==> config.mk <==
export PLATFORM = asap7
export DESIGN_NAME = pb_event_filter
export DESIGN_NICKNAME = d
export VERILOG_FILES = /design/src/rtl/pb_pkg.sv /design/src/rtl/pb_channel.sv /design/src/rtl/pb_event_filter.sv
export SDC_FILE = /design/constraint.sdc
export NUM_CORES = 1
export LEC_CHECK = 0
export ABC_AREA = 0
export BUFFER_PORTS_ARGS = -buffer_cell BUFx2_ASAP7_75t_R
export CORE_MARGIN = 1.2
export CORE_UTILIZATION = 35
export CORNER = BC
export CTS_CLUSTER_SIZE = 30
export DETAILED_ROUTE_END_ITERATION = 7
export PLACE_DENSITY_LB_ADDON = 0.1
export RECOVER_POWER = 50
export SYNTH_ARGS = -nofsm -noshare
export SYNTH_HDL_FRONTEND = slang
export SYNTH_SLANG_ARGS = --single-unit
export TNS_END_PERCENT = 50
==> constraint.sdc <==
# times in ps, capacitances in fF
create_clock -name clk -period 600 [get_ports clk]
set_clock_uncertainty 20 [all_clocks]
set_input_delay 90 -clock clk [delete_from_list [all_inputs] [get_ports clk]]
set_output_delay 90 -clock clk [all_outputs]
set_load 0.5 [all_outputs]
==> src/rtl/pb_pkg.sv <==
// Shared constants and auto-repeat state type for pb_event_filter.
// Auto-repeat logic elsewhere is built only when PB_AUTO_REPEAT_EN is defined.
package pb_pkg;

  localparam int PB_DEBOUNCE_50MHZ      = 500000;
  localparam int PB_REPEAT_DELAY_50MHZ  = 25000000;
  localparam int PB_REPEAT_PERIOD_50MHZ = 5000000;

  typedef enum logic [1:0] {
    IDLE   = 2'd0,
    DELAY  = 2'd1,
    REPEAT = 2'd2
  } rpt_state_e;

  // Width of a counter that must reach max(delay, period) - 1.
  function automatic int rpt_cnt_w(input int delay, input int period);
    int longest;
    longest = (delay > period) ? delay : period;
    return (longest > 1) ? $clog2(longest) : 1;
  endfunction

endpackage

==> src/rtl/pb_channel.sv <==
// One push-button channel: synchroniser, debounce, press/release pulses and,
// when PB_AUTO_REPEAT_EN is defined, the per-button auto-repeat FSM.
module pb_channel
  import pb_pkg::*;
#(
  parameter int DEBOUNCE_CYCLES = PB_DEBOUNCE_50MHZ,
  parameter int REPEAT_DELAY    = PB_REPEAT_DELAY_50MHZ,
  parameter int REPEAT_PERIOD   = PB_REPEAT_PERIOD_50MHZ
) (
  input  logic clk,
  input  logic rst,
  input  logic pb_n,
  input  logic press_allow,
  output logic st,
  output logic press_req,
  output logic press_pulse,
  output logic release_pulse,
  output logic repeat_pulse
);

  localparam int              CNT_W    = $clog2(DEBOUNCE_CYCLES + 1);
  localparam logic [CNT_W-1:0] CNT_LAST = CNT_W'(DEBOUNCE_CYCLES - 1);
  localparam logic [CNT_W-1:0] CNT_ONE  = CNT_W'(1);
  localparam logic [CNT_W-1:0] CNT_ZERO = CNT_W'(0);

  logic             sync1_q, sync1_d;
  logic             s_q, s_d;
  logic             st_q, st_d;
  logic             press_pulse_q, press_pulse_d;
  logic             release_pulse_q, release_pulse_d;
  logic [CNT_W-1:0] cnt_q, cnt_d;

  // A press about to be accepted this edge; the top uses it for arbitration.
  assign press_req = ~s_q & st_q & (cnt_q == CNT_LAST);

  always_comb begin
    sync1_d         = pb_n;
    s_d             = sync1_q;
    st_d            = st_q;
    cnt_d           = CNT_ZERO;
    press_pulse_d   = 1'b0;
    release_pulse_d = 1'b0;
    if (s_q == st_q) begin
      cnt_d = CNT_ZERO;
    end else if (st_q && !press_allow) begin
      cnt_d = CNT_ZERO;
    end else if (cnt_q == CNT_LAST) begin
      st_d            = s_q;
      press_pulse_d   = ~s_q;
      release_pulse_d = s_q;
    end else begin
      cnt_d = cnt_q + CNT_ONE;
    end
  end

  always_ff @(posedge clk) begin
    if (rst) begin
      sync1_q         <= 1'b1;
      s_q             <= 1'b1;
      st_q            <= 1'b1;
      cnt_q           <= CNT_ZERO;
      press_pulse_q   <= 1'b0;
      release_pulse_q <= 1'b0;
    end else begin
      sync1_q         <= sync1_d;
      s_q             <= s_d;
      st_q            <= st_d;
      cnt_q           <= cnt_d;
      press_pulse_q   <= press_pulse_d;
      release_pulse_q <= release_pulse_d;
    end
  end

  assign st            = st_q;
  assign press_pulse   = press_pulse_q;
  assign release_pulse = release_pulse_q;

`ifdef PB_AUTO_REPEAT_EN
  localparam int               RPT_W       = rpt_cnt_w(REPEAT_DELAY, REPEAT_PERIOD);
  localparam logic [RPT_W-1:0] DELAY_LAST  = RPT_W'(REPEAT_DELAY - 1);
  localparam logic [RPT_W-1:0] PERIOD_LAST = RPT_W'(REPEAT_PERIOD - 1);
  localparam logic [RPT_W-1:0] RPT_ONE     = RPT_W'(1);
  localparam logic [RPT_W-1:0] RPT_ZERO    = RPT_W'(0);

  rpt_state_e       rpt_state_q;
  logic [RPT_W-1:0] rpt_cnt_q;
  logic             repeat_pulse_q;

  // An accepted release wins over any pending repeat fire on the same edge.
  always_ff @(posedge clk) begin
    if (rst) begin
      rpt_state_q    <= IDLE;
      rpt_cnt_q      <= RPT_ZERO;
      repeat_pulse_q <= 1'b0;
    end else begin
      repeat_pulse_q <= 1'b0;
      if (release_pulse_d) begin
        rpt_state_q <= IDLE;
        rpt_cnt_q   <= RPT_ZERO;
      end else begin
        case (rpt_state_q)
          IDLE: begin
            rpt_cnt_q <= RPT_ZERO;
            if (press_pulse_d) begin
              rpt_state_q <= DELAY;
            end else begin
              rpt_state_q <= IDLE;
            end
          end
          DELAY: begin
            if (rpt_cnt_q == DELAY_LAST) begin
              repeat_pulse_q <= 1'b1;
              rpt_state_q    <= REPEAT;
              rpt_cnt_q      <= RPT_ZERO;
            end else begin
              rpt_cnt_q <= rpt_cnt_q + RPT_ONE;
            end
          end
          REPEAT: begin
            if (rpt_cnt_q == PERIOD_LAST) begin
              repeat_pulse_q <= 1'b1;
              rpt_cnt_q      <= RPT_ZERO;
            end else begin
              rpt_cnt_q <= rpt_cnt_q + RPT_ONE;
            end
          end
          default: begin
            rpt_state_q <= IDLE;
            rpt_cnt_q   <= RPT_ZERO;
          end
        endcase
      end
    end
  end

  assign repeat_pulse = repeat_pulse_q;
`else
  logic unused_rpt_cfg;
  assign unused_rpt_cfg = (REPEAT_DELAY > 0) ^ (REPEAT_PERIOD > 0);
  assign repeat_pulse   = 1'b0;
`endif

endmodule

==> src/rtl/pb_event_filter.sv <==
// Debounced push-button filter with press/release/repeat events and optional
// one-at-a-time lock; auto-repeat is built only with PB_AUTO_REPEAT_EN defined.
module pb_event_filter
  import pb_pkg::*;
#(
  parameter int NUM_PB          = 4,
  parameter int DEBOUNCE_CYCLES = PB_DEBOUNCE_50MHZ,
  parameter int LOCK_EN         = 0,
  parameter int REPEAT_DELAY    = PB_REPEAT_DELAY_50MHZ,
  parameter int REPEAT_PERIOD   = PB_REPEAT_PERIOD_50MHZ
) (
  input  logic              clk,
  input  logic              rst,
  input  logic [NUM_PB-1:0] pb_n,
  output logic [NUM_PB-1:0] pb_n_fltrd,
  output logic [NUM_PB-1:0] press_pulse,
  output logic [NUM_PB-1:0] release_pulse,
  output logic [NUM_PB-1:0] repeat_pulse
);

  logic [NUM_PB-1:0] st_s;
  logic [NUM_PB-1:0] press_req_s;
  logic [NUM_PB-1:0] press_allow_s;

  for (genvar i = 0; i < NUM_PB; i++) begin : g_ch
    localparam logic [NUM_PB-1:0] SELF_MASK  = NUM_PB'(1) << i;
    localparam logic [NUM_PB-1:0] OTHER_MASK = ~SELF_MASK;
    localparam logic [NUM_PB-1:0] LOWER_MASK = SELF_MASK - NUM_PB'(1);

    // Blocked while another button is held down or a lower index also wants in.
    assign press_allow_s[i] = (LOCK_EN == 0) |
                              ~(|((~st_s & OTHER_MASK) | (press_req_s & LOWER_MASK)));

    pb_channel #(
      .DEBOUNCE_CYCLES(DEBOUNCE_CYCLES),
      .REPEAT_DELAY   (REPEAT_DELAY),
      .REPEAT_PERIOD  (REPEAT_PERIOD)
    ) u_ch (
      .clk          (clk),
      .rst          (rst),
      .pb_n         (pb_n[i]),
      .press_allow  (press_allow_s[i]),
      .st           (st_s[i]),
      .press_req    (press_req_s[i]),
      .press_pulse  (press_pulse[i]),
      .release_pulse(release_pulse[i]),
      .repeat_pulse (repeat_pulse[i])
    );
  end

  assign pb_n_fltrd = st_s;

endmodule
==> results of run 1 <==
==> layer usage <==
metal | global-route usage, % | share of wire, % | routed length [µm]
M7 | 0 | 0 | 0
M6 | 0 | 0 | 0
M5 | 2.028 | 3.1 | 26
M4 | 1.461 | 3.8 | 32
M3 | 7.902 | 45 | 376
M2 | 10.37 | 48 | 404
==> logic make-up (layout without fill, tap and decap cells) <==
family / after synthesis / count (layout) / share of synthesized area, %
and+or+nand+nor: 255 / 255 / 39.54
DFF: 96 / 96 / 47.38
buffers and inverters: 60 / 67 / 6.022
AOI/OAI and AO/OA: 15 / 15 / 2.887
xor gates and xnor gates: 15 / 15 / 4.097
other: 1 / 4 / 0.07404
==> path summary, 6_finish.rpt <==
kind	slack, ps	startpoint	endpoint	cells past startpoint
worst max register to register	335	g_ch[1].u_ch.cnt_q[0]	g_ch[1].u_ch.cnt_q[17]	5
worst max-delay path	335	g_ch[1].u_ch.cnt_q[0]	g_ch[1].u_ch.cnt_q[17]	5
worst min register to register	11	g_ch[3].u_ch.s_d	g_ch[3].u_ch.s_q	1
worst min-delay path	11	g_ch[3].u_ch.s_d	g_ch[3].u_ch.s_q	1
==> synthesized netlist by cell type (all sizes together) <==
master and number:
DFFHQN 96, AND5 1, NOR2 12, AND2 19
NAND2 61, AND4 9, OAI21 10, OR5 12
BUF 26, OR2 26, AOI21 2, XNOR2 5
INV 34, AND3 68, XOR2 10, OR3 33
AO21 1, OA21 1, OR4 14, OA211 1
TIELO 1
==> worst max-delay path, cell delays in order (launching register included) <==
cell and delay [ps]:
DFFHQNx1 50, OR5x1 50, OR5x1 36, OR3x1 33
AND2x2 34, OA211x2 36
==> power by group through the flow <==
stage | Sequential [mW] | Combinational, mW | Clock (mW)
global placement | 0.251 | 0.00643 | 0
CTS | 0.242 | 0.00647 | 0.169
finish | 0.242 | 0.00636 | 0.165
global route | 0.241 | 0.00674 | 0.176
detailed placement | 0.251 | 0.00645 | 0
floorplan | 0.251 | 0.00629 | 0
==> area by class of cell <==
class / instances / area (µm²) / area share, %
Inverter: 34 / 1.487 / 2.356
Clock buffer: 16 / 2.085 / 3.303
Timing Repair Buffer: 17 / 1.239 / 1.963
Sequential cell: 96 / 27.99 / 44.34
Tap cell: 94 / 2.741 / 4.342
Multi-Input combinational cell: 285 / 27.41 / 43.42
Tie cell: 4 / 0.1750 / 0.2771
==> stage by stage <==
| step | utilization, % | instance area (µm²) |
|---|---|---|
| floorplan | - | 59.21 |
| global placement | 37.32 | 61.12 |
| detailed placement | 37.32 | 61.12 |
| CTS | 38.59 | 63.20 |
| global route | 38.55 | 63.13 |
| finish | 38.55 | 63.13 |
==> flip-flops by register name, summed over array words and instances, names as in the netlist <==
signal and cells:
g_ch.u_ch.s_d 4, g_ch.u_ch.release_pulse 4, g_ch.u_ch.press_pulse 4, g_ch.u_ch.cnt_q 76
g_ch.u_ch.st 4, g_ch.u_ch.s_q 4
==> layout by cell type (no fill, tap or decap), drive strengths merged, types with 9 or more instances in the layout <==
cell / instances
DFFHQN: 96
AND3: 68
NAND2: 61
INV: 34
OR3: 33
BUF: 33
OR2: 26
AND2: 19
OR4: 14
OR5: 12
NOR2: 12
XOR2: 10
OAI21: 10
AND4: 9
==> impl_metrics.env, run 1 <==
export IMPL_status="finished, final reports clean"
export IMPL_overflow=0
export IMPL_synthesis_area_um2=59.08
export IMPL_synth_area_leader_cell="DFFHQNx1"
export IMPL_path_clk_slew_ps=20
export IMPL_switching_share_pct=20.44
export IMPL_cts_htree_levels=3
export IMPL_placedCellCount=530
export IMPL_cp_required_ps=627
export IMPL_area_delta_synth_final_pct=6.861
export IMPL_ctsResizeCount=0
export IMPL_syn_area_per_cell_um2=0.1337
export IMPL_grt_max_degree=19
export IMPL_worst_setup_path_end_kind="flip-flop"
export IMPL_synthDistinctLibCells=29
export IMPL_power_mw=0.4130
export IMPL_finalMaxSlewViolations=0
export IMPL_combPwrFrac_pct=1.5
export IMPL_fp_dieH_um=15.39
export IMPL_die_area_um2=236.9
export IMPL_rows=47
export IMPL_drive_above_1_share_pct=21.68
export IMPL_clock_latency_ps=49
export IMPL_internal_power_mw=0.3286
export IMPL_synth_cells=442
export IMPL_grt_pass1_vias=3183
export IMPL_cts_tree="done"
export IMPL_ys_seq_elements=96
export IMPL_antenna_cells=0
export IMPL_cts_sinks=96
export IMPL_cts_setup_buffers=0
export IMPL_final_nets=453
export IMPL_drt_iter0_markers=55
export IMPL_synth_warnings=1
export IMPL_hold_ws_ps=10.56
export IMPL_setup_viol=0
export IMPL_hold_viol=0
export IMPL_fin_crit_ps=264.6
export IMPL_finalCritPeriodShare_pct=44.10
export IMPL_drc_errors=0
export IMPL_drt_total_wl_um=840
export IMPL_first_pass_iters=4
export IMPL_die_w_um=15.39
export IMPL_rsz0062_at_grt="no"
export IMPL_hpwl_um=584.1
export IMPL_ios=22
export IMPL_grt_pass1_wl_um=1406
export IMPL_root_buffer="BUFx4"
export IMPL_max_cap_violations=0
export IMPL_initial_utilization_pct=36.07
export IMPL_crit_fanout=14
export IMPL_final_cells=546
export IMPL_cts_inserted_buffers=9
export IMPL_tns_ps=0
export IMPL_min_path_type="flip-flop to flip-flop"
export IMPL_viasPerCell=6.123
export IMPL_p_clk_share_pct=40.0
export IMPL_ant_nets=0
export IMPL_wl_per_cell_um=1.538
export IMPL_seq_area_frac_synth_pct=47.38
export IMPL_setup_slack_ps=335.4
export IMPL_via_count=3343
export IMPL_worst_slew_pin_slew_ps=90.61
export IMPL_fillerInstances=788
export IMPL_worstPathArrival_ps=292
export IMPL_total_leakage_power_nw=38.06
export IMPL_fmax_mhz=3779
export IMPL_grt_usage_pct=4.427
export IMPL_clockBufferDepth=2
export IMPL_seqPwrFrac_pct=58.5
export IMPL_gp_congestion=0.5021
export IMPL_place_ws_ps=315.0
export IMPL_start_kind="flip-flop"
export IMPL_powerDensity_mw_per_mm2=6542
export IMPL_crit_type="flip-flop to flip-flop"
export IMPL_synth_area_leaders="DFFHQNx1 (47%), AND3x1 (10%), NAND2x1 (9.0%)"
export IMPL_vdd_drop_max_mv=1.725
export IMPL_buffer_ports_inserted=17
export IMPL_ctsHoldBuffers=0
export IMPL_p_sw_mw=0.08441
export IMPL_core_area_um2=163.8
export IMPL_slew_limit_headroom_pct=71.68
export IMPL_synth_top_area_share_pct=47.38
Power figures use the tool's default switching activity.
==> run 2: changes to the inputs <==
- clock period: 600 -> 255 ps (I/O delays scaled with it)
==> impl_metrics.env, run 2 (same netlist as run 1, synthesis figures left out) <==
export IMPL_wl_per_cell_um=1.493
export IMPL_cts_setup_buffers=0
export IMPL_start_kind="flip-flop"
export IMPL_die_w_um=15.39
export IMPL_cts_htree_levels=3
export IMPL_grt_max_degree=19
export IMPL_finalMaxSlewViolations=0
export IMPL_ctsResizeCount=0
export IMPL_rsz0062_at_grt="no"
export IMPL_viasPerCell=6.070
export IMPL_placedCellCount=544
export IMPL_slew_limit_headroom_pct=84.55
export IMPL_min_path_type="flip-flop to flip-flop"
export IMPL_antenna_cells=0
export IMPL_place_ws_ps=20.24
export IMPL_rr_startpoint="g_ch[1].u_ch.cnt_q[2]"
export IMPL_worst_slew_pin_slew_ps=49.45
export IMPL_min_path_cells=1
export IMPL_hold_ws_ps=10.72
export IMPL_core_area_um2=163.8
export IMPL_cp_required_ps=283
export IMPL_rrSetupSlack_ps=23
export IMPL_rr_worst_depth=5
export IMPL_crit_fanout=14
export IMPL_overflow=0
export IMPL_hold_start="g_ch[3].u_ch.s_d"
export IMPL_largest_reg_flops=76
export IMPL_via_count=3484
export IMPL_fmax_mhz=4314
export IMPL_max_stage_delay_ps=45
export IMPL_root_buffer="BUFx4"
export IMPL_final_common_cell="DFFHQNx1"
export IMPL_clock_latency_ps=49
export IMPL_path_common_cell="OR5x1"
export IMPL_cts_inserted_buffers=9
export IMPL_fillerInstances=829
export IMPL_m3_length_um=382
export IMPL_worst_setup_path_end_kind="flip-flop"
export IMPL_final_area_um2=64.81
export IMPL_finalCritPeriodShare_pct=90.90
export IMPL_top_register="g_ch.u_ch.cnt_q"
export IMPL_setup_viol=0
export IMPL_place_area_um2=62.40
export IMPL_gp_congestion=0.4982
export IMPL_drt_m2_wl_um=409
export IMPL_path_clk_slew_ps=20
export IMPL_worstPathCellList="OR5x1 > OR5x1 > OR3x1 > AND2x4 > OA211x2"
export IMPL_initial_utilization_pct=36.07
export IMPL_ios=22
export IMPL_cts_tree="done"
export IMPL_fin_crit_ps=231.8
export IMPL_max_cap_violations=0
export IMPL_drive_above_1_share_pct=26.25
export IMPL_highest_layer="M5"
export IMPL_drt_iter0_markers=73
export IMPL_status="finished, final reports clean"
export IMPL_hpwl_um=605.7
export IMPL_final_cells=574
export IMPL_ant_nets=0
export IMPL_area_delta_synth_final_pct=9.699
export IMPL_reg2reg_to="g_ch[1].u_ch.cnt_q[17]"
export IMPL_buffer_ports_inserted=17
export IMPL_drt_total_wl_um=857
export IMPL_post_route_util_pct=39.57
export IMPL_vdd_drop_max_mv=3.145
export IMPL_tns_ps=0
export IMPL_cts_sinks=96
export IMPL_worstPathArrival_ps=260
export IMPL_grt_usage_pct=4.489
export IMPL_crit_type="flip-flop to flip-flop"
export IMPL_critPathSlowestCell="DFFHQNx1"
export IMPL_grt_pass1_vias=3208
export IMPL_setup_slack_ps=23.21
export IMPL_drc_errors=0
export IMPL_first_pass_iters=3
export IMPL_final_nets=481
export IMPL_rows=47
export IMPL_mostFrequentLayoutCells="DFFHQNx1 (96), AND3x1 (68), NAND2x1 (61)"
export IMPL_powerDensity_mw_per_mm2=13970
export IMPL_fp_dieH_um=15.39
export IMPL_die_area_um2=236.9
export IMPL_power_mw=0.9056
export IMPL_worstHoldEndpoint="g_ch[3].u_ch.s_q"
export IMPL_clockBufferDepth=2
export IMPL_total_leakage_power_nw=39.81
export IMPL_ctsHoldBuffers=14
export IMPL_grt_pass1_wl_um=1423
export IMPL_hold_viol=0
export IMPL_wl_m4_um=41
-- run 2: critical path: cells and delay by family, from the launching register on --
kind,cells,cell delay (ps)
and+or+nand+nor,4,132
DFF,1,45
AOI/OAI and AO/OA,1,31
-- run 2: cell type report --
class                           count  area (µm²)  area share, %
Sequential cell                    96       27.99          43.19
Tap cell                           94       2.741          4.229
Multi-Input combinational cell    285       27.47          42.38
Inverter                           34       1.487          2.295
Clock inverter                      2      0.1458         0.2250
Tie cell                            4      0.1750         0.2700
Timing Repair Buffer               45       3.383          5.219
Clock buffer                       14       1.414          2.182
-- run 2: worst max-delay path by stage --
stage                                         to  cells after the start                   from
final                     g_ch[1].u_ch.cnt_q[17]                      5  g_ch[1].u_ch.cnt_q[2]
after global routing      g_ch[1].u_ch.cnt_q[17]                      5  g_ch[1].u_ch.cnt_q[2]
after CTS                 g_ch[1].u_ch.cnt_q[16]                      5  g_ch[1].u_ch.cnt_q[2]
after detailed placement  g_ch[1].u_ch.cnt_q[16]                      5  g_ch[1].u_ch.cnt_q[2]
after global placement    g_ch[1].u_ch.cnt_q[16]                      5  g_ch[1].u_ch.cnt_q[2]
after floorplan           g_ch[1].u_ch.cnt_q[16]                      7  g_ch[1].u_ch.cnt_q[0]
-- run 2: power by group --
| group | switching, mW | internal (mW) | total, mW |
|---|---|---|---|
| combinational | 0.0106 | 0.0116 | 0.0222 |
| sequential | 0.00199 | 0.566 | 0.568 |
| clock | 0.189 | 0.127 | 0.316 |
-- run 2: metal layers --
layer	vias up	global-route usage, %
M7	-	0
M6	0	0
M2	1838	11.00
M4	23	1.413
M1	1531	-
M5	0	2.011
M3	92	7.689
==> run 3: changes to the inputs <==
- CORE_ASPECT_RATIO: not set -> 2
- RECOVER_POWER: 50 -> not set
- clock period: 255 -> 230 ps (I/O delays scaled with it)
==> impl_metrics.env, run 3 (same netlist as run 1, synthesis figures left out) <==
export IMPL_rr_startpoint="g_ch[1].u_ch.cnt_q[4]"
export IMPL_fin_crit_ps=222.8
export IMPL_final_nets=509
export IMPL_wl_m4_um=30
export IMPL_cts_sinks=96
export IMPL_core_area_um2=165.1
export IMPL_switching_share_pct=20.25
export IMPL_worstHoldEndpoint="g_ch[2].u_ch.s_q"
export IMPL_hold_viol=0
export IMPL_die_area_um2=240.7
export IMPL_powerDensity_mw_per_mm2=16470
export IMPL_cts_htree_levels=3
export IMPL_cp_required_ps=258
export IMPL_setup_viol=0
export IMPL_ctsResizeCount=0
export IMPL_cts_inserted_buffers=9
export IMPL_rrSetupSlack_ps=7
export IMPL_total_leakage_power_nw=45.60
export IMPL_antenna_cells=0
export IMPL_setup_slack_ps=7.189
export IMPL_crit_fanout=10
export IMPL_final_common_cell="DFFHQNx1"
export IMPL_drt_total_wl_um=924
export IMPL_worst_slew_pin_slew_ps=83.45
export IMPL_p_clk_share_pct=42.8
export IMPL_worstPathCellList="OR5x1 > OR5x1 > OR3x2 > AND2x4 > BUFx6f > AND2x4"
export IMPL_die_w_um=11.59
export IMPL_slew_limit_headroom_pct=73.92
export IMPL_vdd_drop_max_mv=5.129
export IMPL_critPathSlowestCell="DFFHQNx1"
export IMPL_top_register="g_ch.u_ch.cnt_q"
export IMPL_buffer_ports_inserted=17
export IMPL_tns_ps=0
export IMPL_root_buffer="BUFx4"
export IMPL_finalMaxSlewViolations=0
export IMPL_mostFrequentLayoutCells="DFFHQNx1 (96), AND3x1 (68), NAND2x1 (61)"
export IMPL_rsz0062_at_grt="no"
export IMPL_clockBufferDepth=2
export IMPL_p_sw_mw=0.2317
export IMPL_rows=67
export IMPL_ios=22
export IMPL_largest_reg_flops=76
export IMPL_start_kind="flip-flop"
export IMPL_fp_dieH_um=20.77
export IMPL_cp_num_buf_inv=1
export IMPL_ant_nets=0
export IMPL_grt_pass1_vias=3758
export IMPL_grt_pass1_wl_um=1581
export IMPL_clock_latency_ps=50
export IMPL_internal_power_mw=0.9125
export IMPL_place_ws_ps=5.310
export IMPL_initial_utilization_pct=35.79
export IMPL_grt_max_degree=19
export IMPL_status="finished, final reports clean"
export IMPL_worst_path_dominant_cell_family="simple AND/OR/NAND/NOR gates"
export IMPL_finalCritPeriodShare_pct=96.87
export IMPL_max_stage_delay_ps=42
export IMPL_min_path_cells=4
export IMPL_crit_type="flip-flop to flip-flop"
export IMPL_cts_tree="done"
export IMPL_gp_congestion=0.5198
export IMPL_critical_path_cell_count=6
export IMPL_drt_iter0_markers=42
export IMPL_worstPathArrival_ps=251
export IMPL_worst_setup_path_end_kind="flip-flop"
export IMPL_fmax_mhz=4488
export IMPL_hpwl_um=686.9
export IMPL_path_clk_slew_ps=23
export IMPL_rr_worst_depth=6
export IMPL_first_pass_iters=3
export IMPL_fillerInstances=872
export IMPL_via_count=3595
export IMPL_hold_start="rst"
export IMPL_overflow=0
export IMPL_min_path_type="input port to flip-flop"
export IMPL_combPwrFrac_pct=2.2
export IMPL_m3_length_um=506
export IMPL_viasPerCell=5.608
export IMPL_place_area_um2=66.11
export IMPL_area_delta_synth_final_pct=17.57
export IMPL_wl_per_cell_um=1.441
export IMPL_drt_m2_wl_um=359
export IMPL_drc_errors=0
export IMPL_seqPwrFrac_pct=55.0
export IMPL_grt_usage_pct=4.946
export IMPL_final_area_um2=69.46
export IMPL_drive_above_1_share_pct=30.37
export IMPL_reg2reg_to="g_ch[1].u_ch.cnt_q[16]"
export IMPL_max_cap_violations=0
export IMPL_cts_setup_buffers=0
## run 3: layout make-up
type                       count  area, µm²  share of cell area (%)
tap                          134      3.907                   5.626
clock inverter                 2     0.1458                  0.2099
tie                            4     0.1750                  0.2519
clock buffer                  13      2.260                   3.254
inverter                      34      1.487                   2.141
sequential                    96      27.99                   40.30
multi-input combinational    285      27.48                   39.57
timing repair buffer          73      6.007                   8.648
## run 3: power by group through the flow
stage / clock [mW] / sequential, mW / combinational, mW
after global placement: 0 / 0.655 / 0.0212
after detailed placement: 0 / 0.655 / 0.0212
after global routing: 0.516 / 0.629 / 0.0272
after CTS: 0.499 / 0.629 / 0.0259
after floorplan: 0 / 0.655 / 0.0164
final: 0.490 / 0.629 / 0.0257
## run 3: worst max-delay path by stage
stage                                from                     end  slack [ps]
finish              g_ch[1].u_ch.cnt_q[4]  g_ch[1].u_ch.cnt_q[16]           7
global route        g_ch[1].u_ch.cnt_q[4]  g_ch[1].u_ch.cnt_q[16]           2
CTS                 g_ch[0].u_ch.cnt_q[3]  g_ch[0].u_ch.cnt_q[11]           7
detailed placement  g_ch[0].u_ch.cnt_q[3]  g_ch[0].u_ch.cnt_q[11]           5
global placement    g_ch[0].u_ch.cnt_q[3]  g_ch[0].u_ch.cnt_q[11]           8
floorplan           g_ch[1].u_ch.cnt_q[0]  g_ch[1].u_ch.cnt_q[16]         -14
## run 3: routing by layer
layer / share of wire, % / global-route usage, %
M7: 0 / 0
M6: 0 / 0
M4: 3.2 / 1.320
M5: 2.9 / 2.098
M3: 55 / 11.04
M2: 39 / 9.419
## run 3: tightest hold or removal path: stages
cell and delay [ps]:
BUFx2 10, BUFx2 13, INVx1 19, NAND2x1 8
## run 3: what timing repair did
item | 4_1_cts | 5_1_grt
setup endpoints to repair | 0 | 1
hold buffers | 13 | 0
hold endpoints to repair | 7 | 0
## run 3: per-stage QoR
step                hold slack (ps)  total power [mW]  cells  utilization (%)
floorplan                     10.38            0.6717    445                -
global placement              10.70            0.6760    613            40.04
detailed placement            11.12            0.6760    613            40.04
CTS                           2.761             1.154    641            42.07
global route                  2.701             1.172    641            42.07
finish                        3.414             1.144    641            42.07
